$ cat config.mk
export PLATFORM = ihp-sg13g2
export DESIGN_NAME = filter_out_decim
export DESIGN_NICKNAME = d
export VERILOG_FILES = /design/src/rtl/filter_out_decim.sv
export SDC_FILE = /design/constraint.sdc
export NUM_CORES = 1
export LEC_CHECK = 0
export BUFFER_PORTS_ARGS = -buffer_cell sg13g2_buf_4
export CAP_MARGIN = 15
export CORE_ASPECT_RATIO = 0.7
export CORE_MARGIN = 25
export CORE_UTILIZATION = 50
export DETAILED_ROUTE_END_ITERATION = 10
export PLACE_DENSITY = 0.73
export SKIP_LAST_GASP = 1
export SYNTH_ARGS = -nofsm -noshare
export SYNTH_HDL_FRONTEND = slang
export SYNTH_SLANG_ARGS = --single-unit
export TNS_END_PERCENT = 20
$ cat constraint.sdc
create_clock -name clk -period 2.7 [get_ports clk]
set_clock_uncertainty 0.2 [all_clocks]
set_input_delay 0 -clock clk [delete_from_list [all_inputs] [get_ports clk]]
set_output_delay 0 -clock clk [all_outputs]
set_load 0.02 [all_outputs]
$ cat src/rtl/filter_out_decim.sv
// rtl/filter_out_decim.sv - block-average decimator with FWFT output FIFO
//
// Purpose:
//   Sits downstream of the 16-bit filter. It sums each block of
//   2^DECIM_LOG2 enabled Yn samples and divides the sum by the block size.
//   The result goes into a small first-word-fall-through FIFO, which lets a
//   consumer stall without ever back-pressuring the filter. When a block
//   completes while the FIFO is full and nothing is popped on the same edge,
//   the result is dropped and the sticky overflow flag is raised.
//
// Configuration:
//   DECIM_ROUND_EN - when defined, results are rounded half-up instead of
//                    truncated. Latency and handshake are the same in both
//                    builds.
//
// Parameters:
//   DECIM_LOG2 - log2 of the decimation factor (1..6)
//   FIFO_AW    - log2 of the FIFO depth
//
// Ports:
//   clk        in   system clock, rising edge
//   reset      in   asynchronous active-high reset
//   Yn         in   [15:0] unsigned filter sample
//   in_en      in   Yn is valid this cycle
//   out_data   out  [15:0] FIFO head word (0 when empty)
//   out_valid  out  FIFO not empty
//   out_ready  in   consumer takes out_data this cycle
//   fifo_count out  [FIFO_AW:0] words stored
//   overflow   out  sticky, a block result was dropped

module filter_out_decim #(
  parameter int DECIM_LOG2 = 2,
  parameter int FIFO_AW    = 2
) (
  input  logic               clk,
  input  logic               reset,
  input  logic [15:0]        Yn,
  input  logic               in_en,
  output logic [15:0]        out_data,
  output logic               out_valid,
  input  logic               out_ready,
  output logic [FIFO_AW:0]   fifo_count,
  output logic               overflow
);

  localparam int AW    = 16 + DECIM_LOG2;
  localparam int DEPTH = 1 << FIFO_AW;

  localparam logic [DECIM_LOG2-1:0] CNT_LAST   = '1;
  localparam logic [FIFO_AW:0]      COUNT_FULL = (FIFO_AW+1)'(DEPTH);

  // Decimator state
  logic [AW-1:0]         acc_q, acc_d;
  logic [DECIM_LOG2-1:0] cnt_q, cnt_d;

  // FIFO state
  logic [15:0]           mem_q [DEPTH];
  logic [FIFO_AW-1:0]    wr_ptr_q, wr_ptr_d;
  logic [FIFO_AW-1:0]    rd_ptr_q, rd_ptr_d;
  logic [FIFO_AW:0]      count_q, count_d;
  logic                  ovf_q, ovf_d;

  // Datapath / control
  logic [AW-1:0]         sum;
  logic [15:0]           result;
  logic                  blk_done;
  logic                  full;
  logic                  pop;
  logic                  wr_en;

  // ---------------------------------------------------------------------------
  // Accumulator and block counter
  // ---------------------------------------------------------------------------
  always_comb begin
    // The accumulator is DECIM_LOG2 bits wider than a sample, so summing a
    // whole block of 0xFFFF cannot wrap.
    sum      = acc_q + {{DECIM_LOG2{1'b0}}, Yn};
    blk_done = in_en && (cnt_q == CNT_LAST);

`ifdef DECIM_ROUND_EN
    // (sum + 2^(k-1)) >> k equals (sum >> k) plus the bit just below the cut.
    // The largest block sum still rounds to at most 0xFFFF, so the 16-bit
    // add cannot carry out.
    result = sum[AW-1:DECIM_LOG2] + {15'd0, sum[DECIM_LOG2-1]};
`else
    result = sum[AW-1:DECIM_LOG2];
`endif

    acc_d = acc_q;
    cnt_d = cnt_q;
    if (in_en) begin
      if (blk_done) begin
        acc_d = '0;
        cnt_d = '0;
      end else begin
        acc_d = sum;
        cnt_d = cnt_q + DECIM_LOG2'(1);
      end
    end
  end

  always_ff @(posedge clk or posedge reset) begin
    if (reset) begin
      acc_q <= '0;
      cnt_q <= '0;
    end else begin
      acc_q <= acc_d;
      cnt_q <= cnt_d;
    end
  end

  // ---------------------------------------------------------------------------
  // FWFT FIFO
  // ---------------------------------------------------------------------------
  always_comb begin
    out_valid = (count_q != '0);
    full      = (count_q == COUNT_FULL);
    pop       = out_valid && out_ready;
    // When full, a pop on the same edge frees the slot the new word uses.
    wr_en     = blk_done && (!full || pop);

    wr_ptr_d = wr_ptr_q;
    rd_ptr_d = rd_ptr_q;
    count_d  = count_q;
    ovf_d    = ovf_q;

    if (wr_en) begin
      wr_ptr_d = wr_ptr_q + FIFO_AW'(1);
    end
    if (pop) begin
      rd_ptr_d = rd_ptr_q + FIFO_AW'(1);
    end

    unique case ({wr_en, pop})
      2'b10:   count_d = count_q + (FIFO_AW+1)'(1);
      2'b01:   count_d = count_q - (FIFO_AW+1)'(1);
      default: count_d = count_q;
    endcase

    if (blk_done && full && !pop) begin
      ovf_d = 1'b1;
    end
  end

  always_ff @(posedge clk or posedge reset) begin
    if (reset) begin
      wr_ptr_q <= '0;
      rd_ptr_q <= '0;
      count_q  <= '0;
      ovf_q    <= 1'b0;
    end else begin
      wr_ptr_q <= wr_ptr_d;
      rd_ptr_q <= rd_ptr_d;
      count_q  <= count_d;
      ovf_q    <= ovf_d;
    end
  end

  // Storage has no reset; the pointers and count define which words are live.
  always_ff @(posedge clk) begin
    if (wr_en) begin
      mem_q[wr_ptr_q] <= result;
    end
  end

  // Head word is read straight from storage; forced to zero when empty so
  // the output is clean out of reset.
  assign out_data   = out_valid ? mem_q[rd_ptr_q] : 16'd0;
  assign fifo_count = count_q;
  assign overflow   = ovf_q;

endmodule

[Word-level counts from Yosys, hierarchy flattened]
Memory sizes are Yosys's and may differ from the RTL's.
Cells that the tools add are included.
Word-level totals
  bits in registers: 28
  RAM bits: 64
  input bits: 20
  output and inout port bits: 21
  word-level logic and storage cells: 33
  memories: 1
Cells by class
  $add $sub $neg: 6
  equality and inequality tests: 4
  muxes and demuxes: 6
  reduce and logical (&&, ||, !) cells: 10
Memory list
  mem_q: depth 4, width 16, read ports 1, clocked after Yosys merged registers in 0, wr ports 1, RTL line 57  | logic [15:0] mem_q [DEPTH];
Operators with widths (number)
  18-bit by 16-bit adder with 18-bit output: 1
  18-bit two-way mux: 1
  16-bit two-way mux: 1
  2-bit by 1-bit adder with 2-bit output, second input constant: 3
  3-bit one-hot mux with 2 select lines: 1
  1-bit logical AND: 5
  2-bit equality test, second input constant: 2
  3-bit by 1-bit adder with 3-bit output, second input constant: 1
  3-bit equality test, second input constant: 1
  3-bit nonzero test: 1
  3-bit by 1-bit subtractor with 3-bit output, second input constant: 1
  2-bit by 1-bit equality test with 1-bit output, second input constant: 1
  1-bit logical NOT: 2
  1-bit two-way mux: 2
  2-bit two-way mux: 1
  2-bit nonzero test: 1
  1-bit logical OR: 1

[Logic depth before layout (Yosys ltp)]
Gate-level depths: netlist of the first run.
  depth in word-level cells: 6
  depth in mapped cells: 10
  mapped depth without buffers: 9

[Worst setup path before layout of the first run]
No wires, ideal clock.
  kind: register -> register
  from: register acc_q[0]
  to: memory mem_q[3][13]
  arrival time: 1522 ps
  data required time: 2382 ps
  slack: 861 ps
  cell stages (with the launch flop): 10
  path through: dfrbpq_1 -> nand2_2 -> o21ai_1 -> a221oi_1 -> nor4_2 -> o21ai_1 -> a221oi_1 -> xnor2_1 -> xnor2_1 -> mux2_1
On the way
  cells in the longest elaborated chain, start to end: 1
Ends and longest elaborated chain
  start: declaration: RTL line 53  | logic [AW-1:0] acc_q, acc_d;
  start signal: assignment: RTL line 104  | acc_q <= '0;
  start signal: assignment: RTL line 107  | acc_q <= acc_d;
  18-bit by 16-bit adder with 18-bit output: RTL line 77  | sum = acc_q + {{DECIM_LOG2{1'b0}}, Yn};
  end: declaration: RTL line 57
No other way between the ends.

[Worst setup path in the final report of the first run]
  from: register acc_q[3]
  to: memory mem_q[2][15]
Same word-level chain as after synthesis.

==> results of run 1 <==
[state kept, by name, indices dropped and copies added, names as in the netlist]
register and cells:
rd_ptr_q 2, acc_q 18, fifo_count 3, wr_ptr_q 2
overflow 1, mem_q 64, cnt_q 2
[final cells by class]
class | count | area share (%)
Multi-Input combinational cell | 353 | 35.6
Tie cell | 64 | 4.32
Timing Repair Buffer | 93 | 10.7
Clock buffer | 17 | 6.97
Inverter | 8 | 0.405
Clock inverter | 4 | 0.202
Sequential cell | 92 | 41.9
[worst paths after layout]
path	start	to	slack [ns]	cells past startpoint
min in group asynchronous	reset	acc_q[1]	0.22	3
max reg2reg	acc_q[3]	mem_q[2][15]	0.46	9
min	in_en	cnt_q[0]	0.06	3
min reg2reg	mem_q[1][1]	mem_q[1][1]	0.08	2
max in group asynchronous	reset	acc_q[16]	1.74	4
max	acc_q[3]	mem_q[2][15]	0.46	9
[worst register-to-register path, stage by stage, from the launching register on]
cell and delay [ns]:
dfrbpq_1 0.21, nor2_1 0.13, o21ai_1 0.13, a221oi_1 0.37, nor3_1 0.14, nor3_1 0.24
a221oi_1 0.14, nor3_1 0.22, xnor2_1 0.24, o21ai_1 0.10
[report_power, final]
group	switching, uW	internal [uW]	total (uW)
clock	414	891	1310
combinational	1070	912	1980
sequential	287	2670	2960
[metrics by stage]
step | cells | cell area, um2 | hold slack [ns] | setup slack (ns)
global placement | 591 | 9680 | -0.0232 | 0.646
CTS | 631 | 10800 | 0.0476 | 0.485
finish | 631 | 10800 | 0.0614 | 0.455
global route | 631 | 10800 | 0.0495 | 0.228
floorplan | 550 | 9080 | -0.0333 | 0.861
detailed placement | 591 | 9680 | -0.0194 | 0.509
[layer usage]
| layer | wire length, um | part of all wire (%) |
|---|---|---|
| Metal4 | 752 | 4.5 |
| Metal5 | 0 | 0 |
| Metal3 | 7240 | 43 |
| Metal2 | 8870 | 53 |
[Yosys cell counts, types with 6 or more instances]
cell type / instances / share of area, %
mux4_1: 16 / 7.1
or2_1: 6 / 0.63
dfrbpq_1: 92 / 52
a21oi_1: 12 / 1.3
o21ai_1: 92 / 9.7
inv_1: 8 / 0.51
xnor2_1: 26 / 4.4
nor3_1: 7 / 0.74
nand2b_1: 6 / 0.63
xor2_1: 13 / 2.2
and2_1: 22 / 2.3
nand2_1: 92 / 7.7
buf_1: 33 / 2.8
nor2_1: 22 / 1.9
[logic make-up after synthesis]
family | count (synthesis)
other cells | 1
xor+xnor | 39
compound gates | 116
flops | 92
buf+inv | 41
mux | 21
simple gates | 177
==> metrics.md, run 1 <==
| Metric | Value |
|---|---|
| Max FO, Critical Path | 5 |
| Worst IR Drop VDD | 0.00725 V |
| Root buf cell | buf_8 |
| Global-route usage over all layers | 7.10% |
| Max-slew headroom | 84.3% |
| P_leak | 0.439 uW |
| Reg area | 4510 um2 |
| Cts repair resizes | 0 |
| Setup TNS | 0 ns |
| Slowest stage cell, crit path | a221oi_1 |
| Crit path max-delay family | compound AO/OA/AOI/OAI gates |
| Post-synthesis instance area | 8620 um2 |
| Ports | 41 |
| Worst Setup End Kind | register |
| Synth Instances | 487 |
| TritonRoute pass-1 iters | 5 |
| CTS Buf Count | 17 |
| DIE HEIGHT | 160 um |
| Flops & latches, synth | 92 |
| Top cell by count, worst path | nor3_1 |
| # diodes | 0 |
| Pwr Density | 580 nW/um2 |
| XOR/XNOR Fraction of Synth Area | 6.57% |
| Cell Rows | 28 |
| Mux cell area share after synthesis | 8.12% |
| Longest Clk Path Bufs | 2 |
| TritonCTS clock tree | done |
| Clock H-tree levels | 4 |
| Die area | 33100 um2 |
| Compound-Gate Fraction of Synth Area | 12.7% |
| First-pass GRT wire length | 26.7 mm |
| Post-synth top flop | dfrbpq_1 |
| Core Region | 16600 um2 |
| P&R area growth vs syn | 24.8% |
| Metal4 Usage GRT | 0.172% |
| Max Freq | 0.445 GHz |
| Initial antenna violation count | 0 |
| DR vias | 3879 |
| Fin nets | 649 |
| Most frequent cells in the layout | nand2_1, o21ai_1, dfrbpq_1 |
| Grt peak-use layer | Metal2 |
| Initial Utilization | 52.1% |
| Synth Area per Inst | 17.7 um2 |
| Die X | 207 um |
| DRT iter0 DRCs | 352 |
| Final Setup Violations | 0 |
| Minimum clock period | 2.24 ns |
| Status | finished with violations |
| Crit path buffers/inverters | 0 |
| Vias in the first global route | 3905 |
| Global Route Metal2 Usage | 18.2% |
| Min-delay worst type | input pin to register |
| Syn. warnings | 1 |
| Main combinational cell family by area after synthesis | simple AND/OR/NAND/NOR gates |
| Slew Limit Fails | 0 |
| Fillers | 807 |
| Clock insertion delay at the later pin of the skew report | 0.30 ns |
| CP Data Arrival Time | 2.22 ns |
| Post-route ant nets | 0 |
| Worst Tran Pin Value | 0.395 ns |
| DRC Markers | 0 |
| Post-CTS Hold Buffers | 19 |
| Required time worst endpoint | 2.67 ns |
| Post-synthesis sequential area ratio | 52.3% |
| Netlist cell types | 28 |
| Routability cong. | 0.483 |
| Total wire length | 16.9 mm |
| Setup Buffers After CTS | 0 |
| Layout Utilization | 65.0% |
| # Max-Cap Violations | 0 |
| Total global routing overflow | 0 |
| CP Launch Type | register |
| Largest net degree at the start of global routing | 17 |
| Failing checks | fanout limit |
| CP max stage delay | 0.37 ns |
| Final Hold Vio Count | 0 |
| Tap cell count | 0 |
| Clock-pin slew on the worst setup and hold paths | 0.03 ns |
| Crit Path Class | register to register |
| Total Power | 6240 uW |
| Final Cycle Share | 83.1% |
| Buffers added on ports | 40 |
| DP Wirelength | 12.9 mm |
| Layout cell share with drive strength beyond 1 | 9.83% |
| Clock sinks | 92 |
| Avg WL per Cell | 26.7 um |
| Simple-gate share of the synthesized area | 16.9% |
| Max-fanout violation count | 1 |
| CP Cell Sequence | nor2_1 -> o21ai_1 -> a221oi_1 -> nor3_1 -> nor3_1 -> a221oi_1 -> nor3_1 -> xnor2_1 -> o21ai_1 |
| Global routing usage on Metal3 | 10.8% |
| Vias per cell | 6.15 |
| Multi-input logic area | 3820 um2 |
| Unrepaired setup endpoints after global routing | false |
No activity file was read; power rests on OpenSTA's default activity.
==> run 2: changes to the inputs <==
Settings changed: ABC_AREA set to 1.
Clock period 2.7 ns to 2.1 ns, I/O delays scaled along.
==> metrics.md, run 2 <==
| Metric | Value |
|---|---|
| Status | finished with violations |
| Failing checks | fanout limit |
| Ports | 41 (unchanged) |
| Fin nets | 740 (+14%) |
| Global-route usage over all layers | 6.75% (-0.36 points) |
| Max FO, Critical Path | 5 (unchanged) |
| Die X | 207 um (about the same) |
| Crit Path Class | register to register |
| Post-synth top flop | dfrbpq_1 |
| DP Worst Slack | 0.0871 ns (-0.422 ns) |
| Post-synthesis instance area | 8610 um2 (-0.19%) |
| Netlist cell types | 23 (-18%) |
| Routability cong. | 0.489 (+1.2%) |
| Final Hold Vio Count | 0 (unchanged) |
| Number of flip-flops in the largest register | 64 (unchanged) |
| Commonest cells post-synth | dfrbpq_1, a21oi_1, nand2_1 |
| Worst IR Drop VDD | 0.00991 V (+37%) |
| CP Cell Sequence | nor2_2 -> o21ai_1 -> nand2_2 -> nand2_2 -> nand2_2 -> nand3_1 -> nand3_1 -> nand2_2 -> nand3_1 -> nand2_2 -> nand2_2 -> nand2_2 -> nand2_2 -> nand2_2 -> nand2_2 -> nand2_2 -> nand2_2 -> nand2_2 -> xnor2_1 -> buf_2 -> a21oi_1 |
| Post-route ant nets | 0 (unchanged) |
| Uppermost routed layer | Metal5 |
| DRT iter0 DRCs | 244 (-31%) |
| P&R area growth vs syn | 26.0% |
| Setup ws final | 0.0984 ns (-0.357 ns) |
| Tap cell count | 0 (unchanged) |
| Worst Min Path Start | Yn[5] |
| DR vias | 3970 (+2.3%) |
| Clock-pin slew on the worst setup and hold paths | 0.03 ns (about the same) |
| Most frequent cells in the layout | dfrbpq_1, nand2_1, a21oi_1 |
| Core Region | 16500 um2 (-0.31%) |
| Buffers added on ports | 40 (unchanged) |
| Clock H-tree levels | 4 (unchanged) |
| Reg with most FFs | mem_q |
| Slowest stage cell, crit path | dfrbpq_2 |
| CP max stage delay | 0.20 ns (-0.17 ns) |
| Synth Area per Inst | 15.3 um2 (-14%) |
| Initial Utilization | 52.1% (+0.061 points) |
| Avg WL per Cell | 22.3 um (-17%) |
| Metal3 routed wirelength | 7.20 mm (-0.64%) |
| Clock sinks | 92 (unchanged) |
| Worst Setup End Kind | register |
| Layout cell share with drive strength beyond 1 | 12.0% (+2.2 points) |
| Syn. warnings | 1 (unchanged) |
| Root buf cell | buf_8 |
| CP Data Arrival Time | 1.97 ns (-0.25 ns) |
| Most common cell in the netlist | dfrbpq_1 |
| Initial antenna violation count | 0 (unchanged) |
| Worst flop-to-flop path endpoint | mem_q[3][14] |
| Worst Tran Pin Value | 0.468 ns (+0.0729 ns) |
| Metal2 WL | 8.49 mm (-4.2%) |
| P_leak | 0.429 uW (-2.4%) |
| FF-to-FF path depth | 21 (+12) |
| Total global routing overflow | 0 (unchanged) |
| Hold-critical path endpoint | acc_q[5] |
| Total wire length | 16.1 mm (-4.6%) |
| DIE HEIGHT | 160 um (about the same) |
| Commonest non-fill, non-tap cell in the layout | dfrbpq_1 |
| Largest cells by area after synthesis | dfrbpq_1, a21oi_1, o21ai_1 |
| Longest Clk Path Bufs | 2 (unchanged) |
| Synth Instances | 562 (+15%) |
| Metal4 wire length | 361 um (-52%) |
| Final Setup Violations | 0 (unchanged) |
| Pwr Density | 783 nW/um2 (+35%) |
| TritonCTS clock tree | done |
| Layout Utilization | 65.7% (+0.72 points) |
| Max-slew headroom | 81.3% (-2.9 points) |
| Min-Delay Path Depth | 5 (+2) |
| Die area | 33000 um2 (-0.14%) |
| Clock insertion delay at the later pin of the skew report | 0.29 ns (about the same) |
| CTS Buf Count | 17 (unchanged) |
| Minimum clock period | 2.00 ns (-0.243 ns) |
| Cell Rows | 28 (unchanged) |
| DP Wirelength | 12.3 mm (-4.8%) |
| Min-delay worst type | input pin to register |
| Flops & latches, synth | 92 (unchanged) |
| RR Startpoint | acc_q[1] |
| Yosys top cell by area | dfrbpq_1 |
| Synth top area share | 52.4% (+0.099 points) |
| # Max-Cap Violations | 0 (unchanged) |
| Max Freq | 0.500 GHz (+12%) |
| Final Cycle Share | 95.3% (+12 points) |
| First-pass GRT wire length | 25.6 mm (-4.4%) |
| DRC Markers | 0 (unchanged) |
| Required time worst endpoint | 2.07 ns (-0.60 ns) |
| TritonRoute pass-1 iters | 5 (unchanged) |
| Slew Limit Fails | 0 (unchanged) |
| Max-fanout violation count | 1 (unchanged) |
| R2R setup slack | 0.1 ns (-0.36 ns) |
| Top cell by count, worst path | nand2_2 |
| Unrepaired setup endpoints after global routing | true |
| # diodes | 0 (unchanged) |
| Largest net degree at the start of global routing | 17 (unchanged) |
| CP Launch Type | register |
| Vias per cell | 5.50 (-11%) |
| Post-synthesis sequential area ratio | 52.4% (+0.099 points) |
| Vias in the first global route | 4076 (+4.4%) |
## run 2: cell types whose count changed after synthesis, sizes merged, moves of 7 or more
| cell | previous run | this run |
|---|---|---|
| nand2b | 6 | 26 |
| o21ai | 92 | 66 |
| nor2 | 22 | 50 |
| mux4 | 16 | 0 |
| nand3 | 3 | 24 |
| and2 | 22 | 0 |
| inv | 8 | 61 |
| mux2 | 5 | 14 |
| a21oi | 12 | 73 |
| xnor2 | 26 | 19 |
## run 2: cells by family after synthesis
logic type / count (synthesis) / synth area share, %
other cells: 1 / 0.0843
flops: 92 / 52.4
mux: 14 / 2.95
buf+inv: 88 / 6.22
xor+xnor: 26 / 4.39
simple gates: 201 / 19.2
compound gates: 140 / 14.8
## run 2: worst max path at each step
stage                     startpoint            to  slack, ns
final                       acc_q[1]  mem_q[3][14]        0.1
after CTS                   acc_q[0]  mem_q[3][14]       0.06
after global placement      acc_q[0]  mem_q[0][15]       0.15
after detailed placement    acc_q[0]  mem_q[3][14]       0.09
after global routing        acc_q[0]  mem_q[3][14]      -0.14
after floorplan             acc_q[0]  mem_q[0][15]       0.34
## run 2: repair_timing
item                       in CTS  in global routing
setup endpoints to repair       0                 35
hold buffers                   17                  0
setup buffers                   0                  6
gates resized for setup         0                  3
hold endpoints to repair       68                  0
## run 2: final cells by class
cell class / instances / area [um2]
Inverter: 61 / 332
Clock inverter: 4 / 21.8
Sequential cell: 92 / 4510
Timing Repair Buffer: 103 / 1200
Multi-Input combinational cell: 381 / 3560
Tie cell: 64 / 464
Fill cell: 827 / 5670
Clock buffer: 17 / 749
## run 2: power by group
group          total [uW]  internal (uW)  switching, uW
registers            3870           3560            302
logic                2960           1230           1730
clock network        1670           1140            524
## run 2: worst max-delay path, delay by kind of cell (launching register included)
family | cells | cell delay (ns)
flip-flops | 1 | 0.20
buffers and inverters | 1 | 0.12
AO/OA/AOI/OAI | 2 | 0.22
AND/OR/NAND/NOR | 17 | 1.02
XOR/XNOR | 1 | 0.10
## run 2: metrics by stage
step | area, um2 | cells | total power [uW] | setup TNS, ns | hold WS [ns]
3_3_place_gp | 9740 | 678 | 6630 | 0 | -0.0278
5_1_grt | 10800 | 722 | 9010 | -2.38 | 0.0308
2_1_floorplan | 9060 | 625 | 5670 | 0 | -0.0663
6_report | 10800 | 722 | 8490 | 0 | 0.0213
4_1_cts | 10800 | 716 | 8510 | 0 | 0.00672
3_5_place_dp | 9740 | 678 | 6730 | 0 | -0.00290
## run 2: per-layer routing
layer | vias up | track usage (%)
Metal5 | - | 0
Metal4 | 3 | 0
Metal1 | 2146 | -
Metal2 | 1757 | 16.1
Metal3 | 64 | 11.3
==> run 3: changes to the inputs <==
Settings changed: BUFFER_PORTS_ARGS -buffer_cell sg13g2_buf_4 to -buffer_cell sg13g2_buf_2, PLACE_DENSITY 0.73 to 0.69.
==> metrics.md, run 3 (synthesis results as in run 2) <==
| Metric | Value |
|---|---|
| Number of flip-flops in the largest register | 64 (unchanged) |
| Clock H-tree levels | 4 (unchanged) |
| P&R area growth vs syn | 23.5% |
| Layout Utilization | 64.4% (-1.3 points) |
| FF-to-FF path depth | 20 (-4.8%) |
| CP Data Arrival Time | 1.96 ns (about the same) |
| Multi-input logic area | 3560 um2 (-0.15%) |
| Minimum clock period | 2.00 ns (-0.00246 ns) |
| Core Region | 16500 um2 (unchanged) |
| Pint | 5770 uW (-2.7%) |
| Initial antenna violation count | 0 (unchanged) |
| Setup ws final | 0.101 ns (+0.00246 ns) |
| P_leak | 0.434 uW (+1.2%) |
| Worst Tran Pin Value | 0.339 ns (-0.129 ns) |
| TritonRoute pass-1 iters | 4 (-1) |
| Max Freq | 0.500 GHz (+0.12%) |
| Clock-pin slew on the worst setup and hold paths | 0.03 ns (about the same) |
| Die area | 33000 um2 (unchanged) |
| CP Launch Type | register |
| Reg with most FFs | mem_q |
| DP Worst Slack | 0.0785 ns (-0.00855 ns) |
| Clock sinks | 92 (unchanged) |
| Vias in the first global route | 4176 (+2.5%) |
| CP max stage delay | 0.19 ns (about the same) |
| CP Depth | 20 (-4.8%) |
| Avg WL per Cell | 22.7 um (+1.7%) |
| Fillers | 846 (+2.3%) |
| TritonCTS clock tree | done |
| Final Setup Violations | 0 (unchanged) |
| DRC Markers | 0 (unchanged) |
| Crit path buffers/inverters | 0 (-1) |
| Crit Path Class | register to register |
| Post-route ant nets | 0 (unchanged) |
| Final Cycle Share | 95.2% (-0.12 points) |
| Vias per cell | 5.62 (+2.3%) |
| Tap cell count | 0 (unchanged) |
| Max-fanout violation count | 1 (unchanged) |
| DIE HEIGHT | 160 um (unchanged) |
| Reg area | 4510 um2 (unchanged) |
| Most frequent cells in the layout | dfrbpq_1, a21oi_1, nand2_1 |
| Worst Setup End Kind | register |
| Ports | 41 (unchanged) |
| DR vias | 4077 (+2.7%) |
| Power share of the clock group | 20.2% (+0.5 points) |
| Buffers added on ports | 40 (unchanged) |
| # diodes | 0 (unchanged) |
| Total wire length | 16.4 mm (+2.1%) |
| Fin nets | 743 (+0.41%) |
| Crit path max-delay family | simple AND/OR/NAND/NOR gates |
| Worst IR Drop VDD | 0.0299 V (+200%) |
| Failing checks | fanout limit |
| First-pass GRT wire length | 26.2 mm (+2.6%) |
| DRT iter0 DRCs | 190 (-22%) |
| Min-Delay Path Depth | 5 (unchanged) |
| CP Cell Sequence | nand2_2 -> o21ai_1 -> nand2_2 -> nand2_2 -> nand2_2 -> nand3_1 -> nand3_1 -> nand2_2 -> nand3_1 -> nand2_2 -> nand2_2 -> nand2_2 -> nand2_2 -> nand2_2 -> nand2_2 -> nand2_2 -> nand2_2 -> nand2_2 -> xnor2_1 -> a21oi_1 |
| P_sw | 2560 uW (+0.15%) |
| Final Hold Vio Count | 0 (unchanged) |
| Clock insertion delay at the later pin of the skew report | 0.30 ns (about the same) |
| Unrepaired setup endpoints after global routing | true |
| Slowest stage cell, crit path | dfrbpq_2 |
| Pwr Density | 784 nW/um2 (about the same) |
| Setup TNS | 0 ns (unchanged) |
| # Max-Cap Violations | 0 (unchanged) |
| Top cell by count, worst path | nand2_2 |
| Commonest non-fill, non-tap cell in the layout | dfrbpq_1 |
| DP Wirelength | 12.6 mm (+2.4%) |
| Routability cong. | 0.482 (-1.4%) |
| Max FO, Critical Path | 5 (unchanged) |
| Status | finished with violations |
| Longest Clk Path Bufs | 2 (unchanged) |
| Root buf cell | buf_8 |
| Initial Utilization | 52.1% (unchanged) |
| Combinational share of power | 33.3% (-1.5 points) |
| Global-route usage over all layers | 6.90% (+0.15 points) |
| Die X | 207 um (unchanged) |
| Max-slew headroom | 86.5% (+5.2 points) |
| Cell Rows | 28 (unchanged) |
| Largest net degree at the start of global routing | 17 (unchanged) |
| Reg power frac | 46.5% (+1.0 points) |
| CTS Buf Count | 17 (unchanged) |
| Slew Limit Fails | 0 (unchanged) |
| Total global routing overflow | 0 (unchanged) |
| Layout cell share with drive strength beyond 1 | 11.9% (-0.19 points) |
| Sw Share | 30.7% (+0.62 points) |
| Required time worst endpoint | 2.06 ns (about the same) |
| Min-delay worst type | input pin to register |
-- run 3: cell count changes in the layout (fill, tap and decap cells not counted) --
| cell | delta |
|---|---|
| buf_2 | +37 |
| buf_4 | -37 |
| buf_1 | +6 |
| dlygate4sd3_1 | -3 |
| a21oi_1 | +1 |
| a21oi_2 | -1 |
-- run 3: repair_timing --
item	CTS	global route
setup buffers	0	6
hold buffers	14	0
gates resized for setup	0	2
endpoints found under the hold margin	65	0
setup endpoints to repair	0	22
-- run 3: per-stage QoR --
| step | power, uW | std cells | instance area (um2) | hold WS (ns) |
|---|---|---|---|---|
| 2_1_floorplan | 5670 | 625 | 9060 | -0.0663 |
| 3_3_place_gp | 6480 | 684 | 9570 | 0.00483 |
| 3_5_place_dp | 6600 | 684 | 9570 | 0.00399 |
| 4_1_cts | 8340 | 719 | 10600 | 0.00363 |
| 5_1_grt | 8820 | 725 | 10600 | 0.0101 |
| 6_report | 8330 | 725 | 10600 | 0.00745 |
-- run 3: layout make-up --
type,count,share of cell area (%)
Clock inverter,4,0.205
Multi-Input combinational cell,381,33.5
Inverter,61,3.12
Clock buffer,17,7.05
Timing Repair Buffer,106,9.37
Sequential cell,92,42.4
Tie cell,64,4.37
-- run 3: power groups by stage --
stage          Clock, uW  Combinational (uW)  Sequential [uW]
2_1_floorplan          0                1870             3800
3_3_place_gp           0                2620             3860
3_5_place_dp           0                2710             3890
4_1_cts             1700                2760             3870
5_1_grt             1770                3110             3940
6_report            1680                2770             3880
-- run 3: path summary, 6_finish.rpt --
| path | start | end | slack (ns) |
|---|---|---|---|
| setup / recovery | acc_q[0] | mem_q[3][14] | 0.10 |
| hold / removal | Yn[5] | acc_q[5] | 0.007 |
| setup reg to reg | acc_q[0] | mem_q[3][14] | 0.10 |
| hold reg to reg | cnt_q[0] | cnt_q[0] | 0.07 |
| max in group asynchronous | reset | acc_q[13] | 1.04 |
| min in group asynchronous | reset | acc_q[1] | 0.13 |
-- run 3: layer usage --
metal	GRT usage [%]	vias up	wire length (um)
Metal1	-	2153	-
Metal2	17.4	1854	8930
Metal4	0.0528	0	281
Metal5	0	-	0
Metal3	10.8	70	7230
-- run 3: tightest hold or removal path, stage by stage --
cell and delay, ns:
buf_2 0.06, or2_1 0.11, nand2_1 0.05, xnor2_1 0.18
o21ai_1 0.08
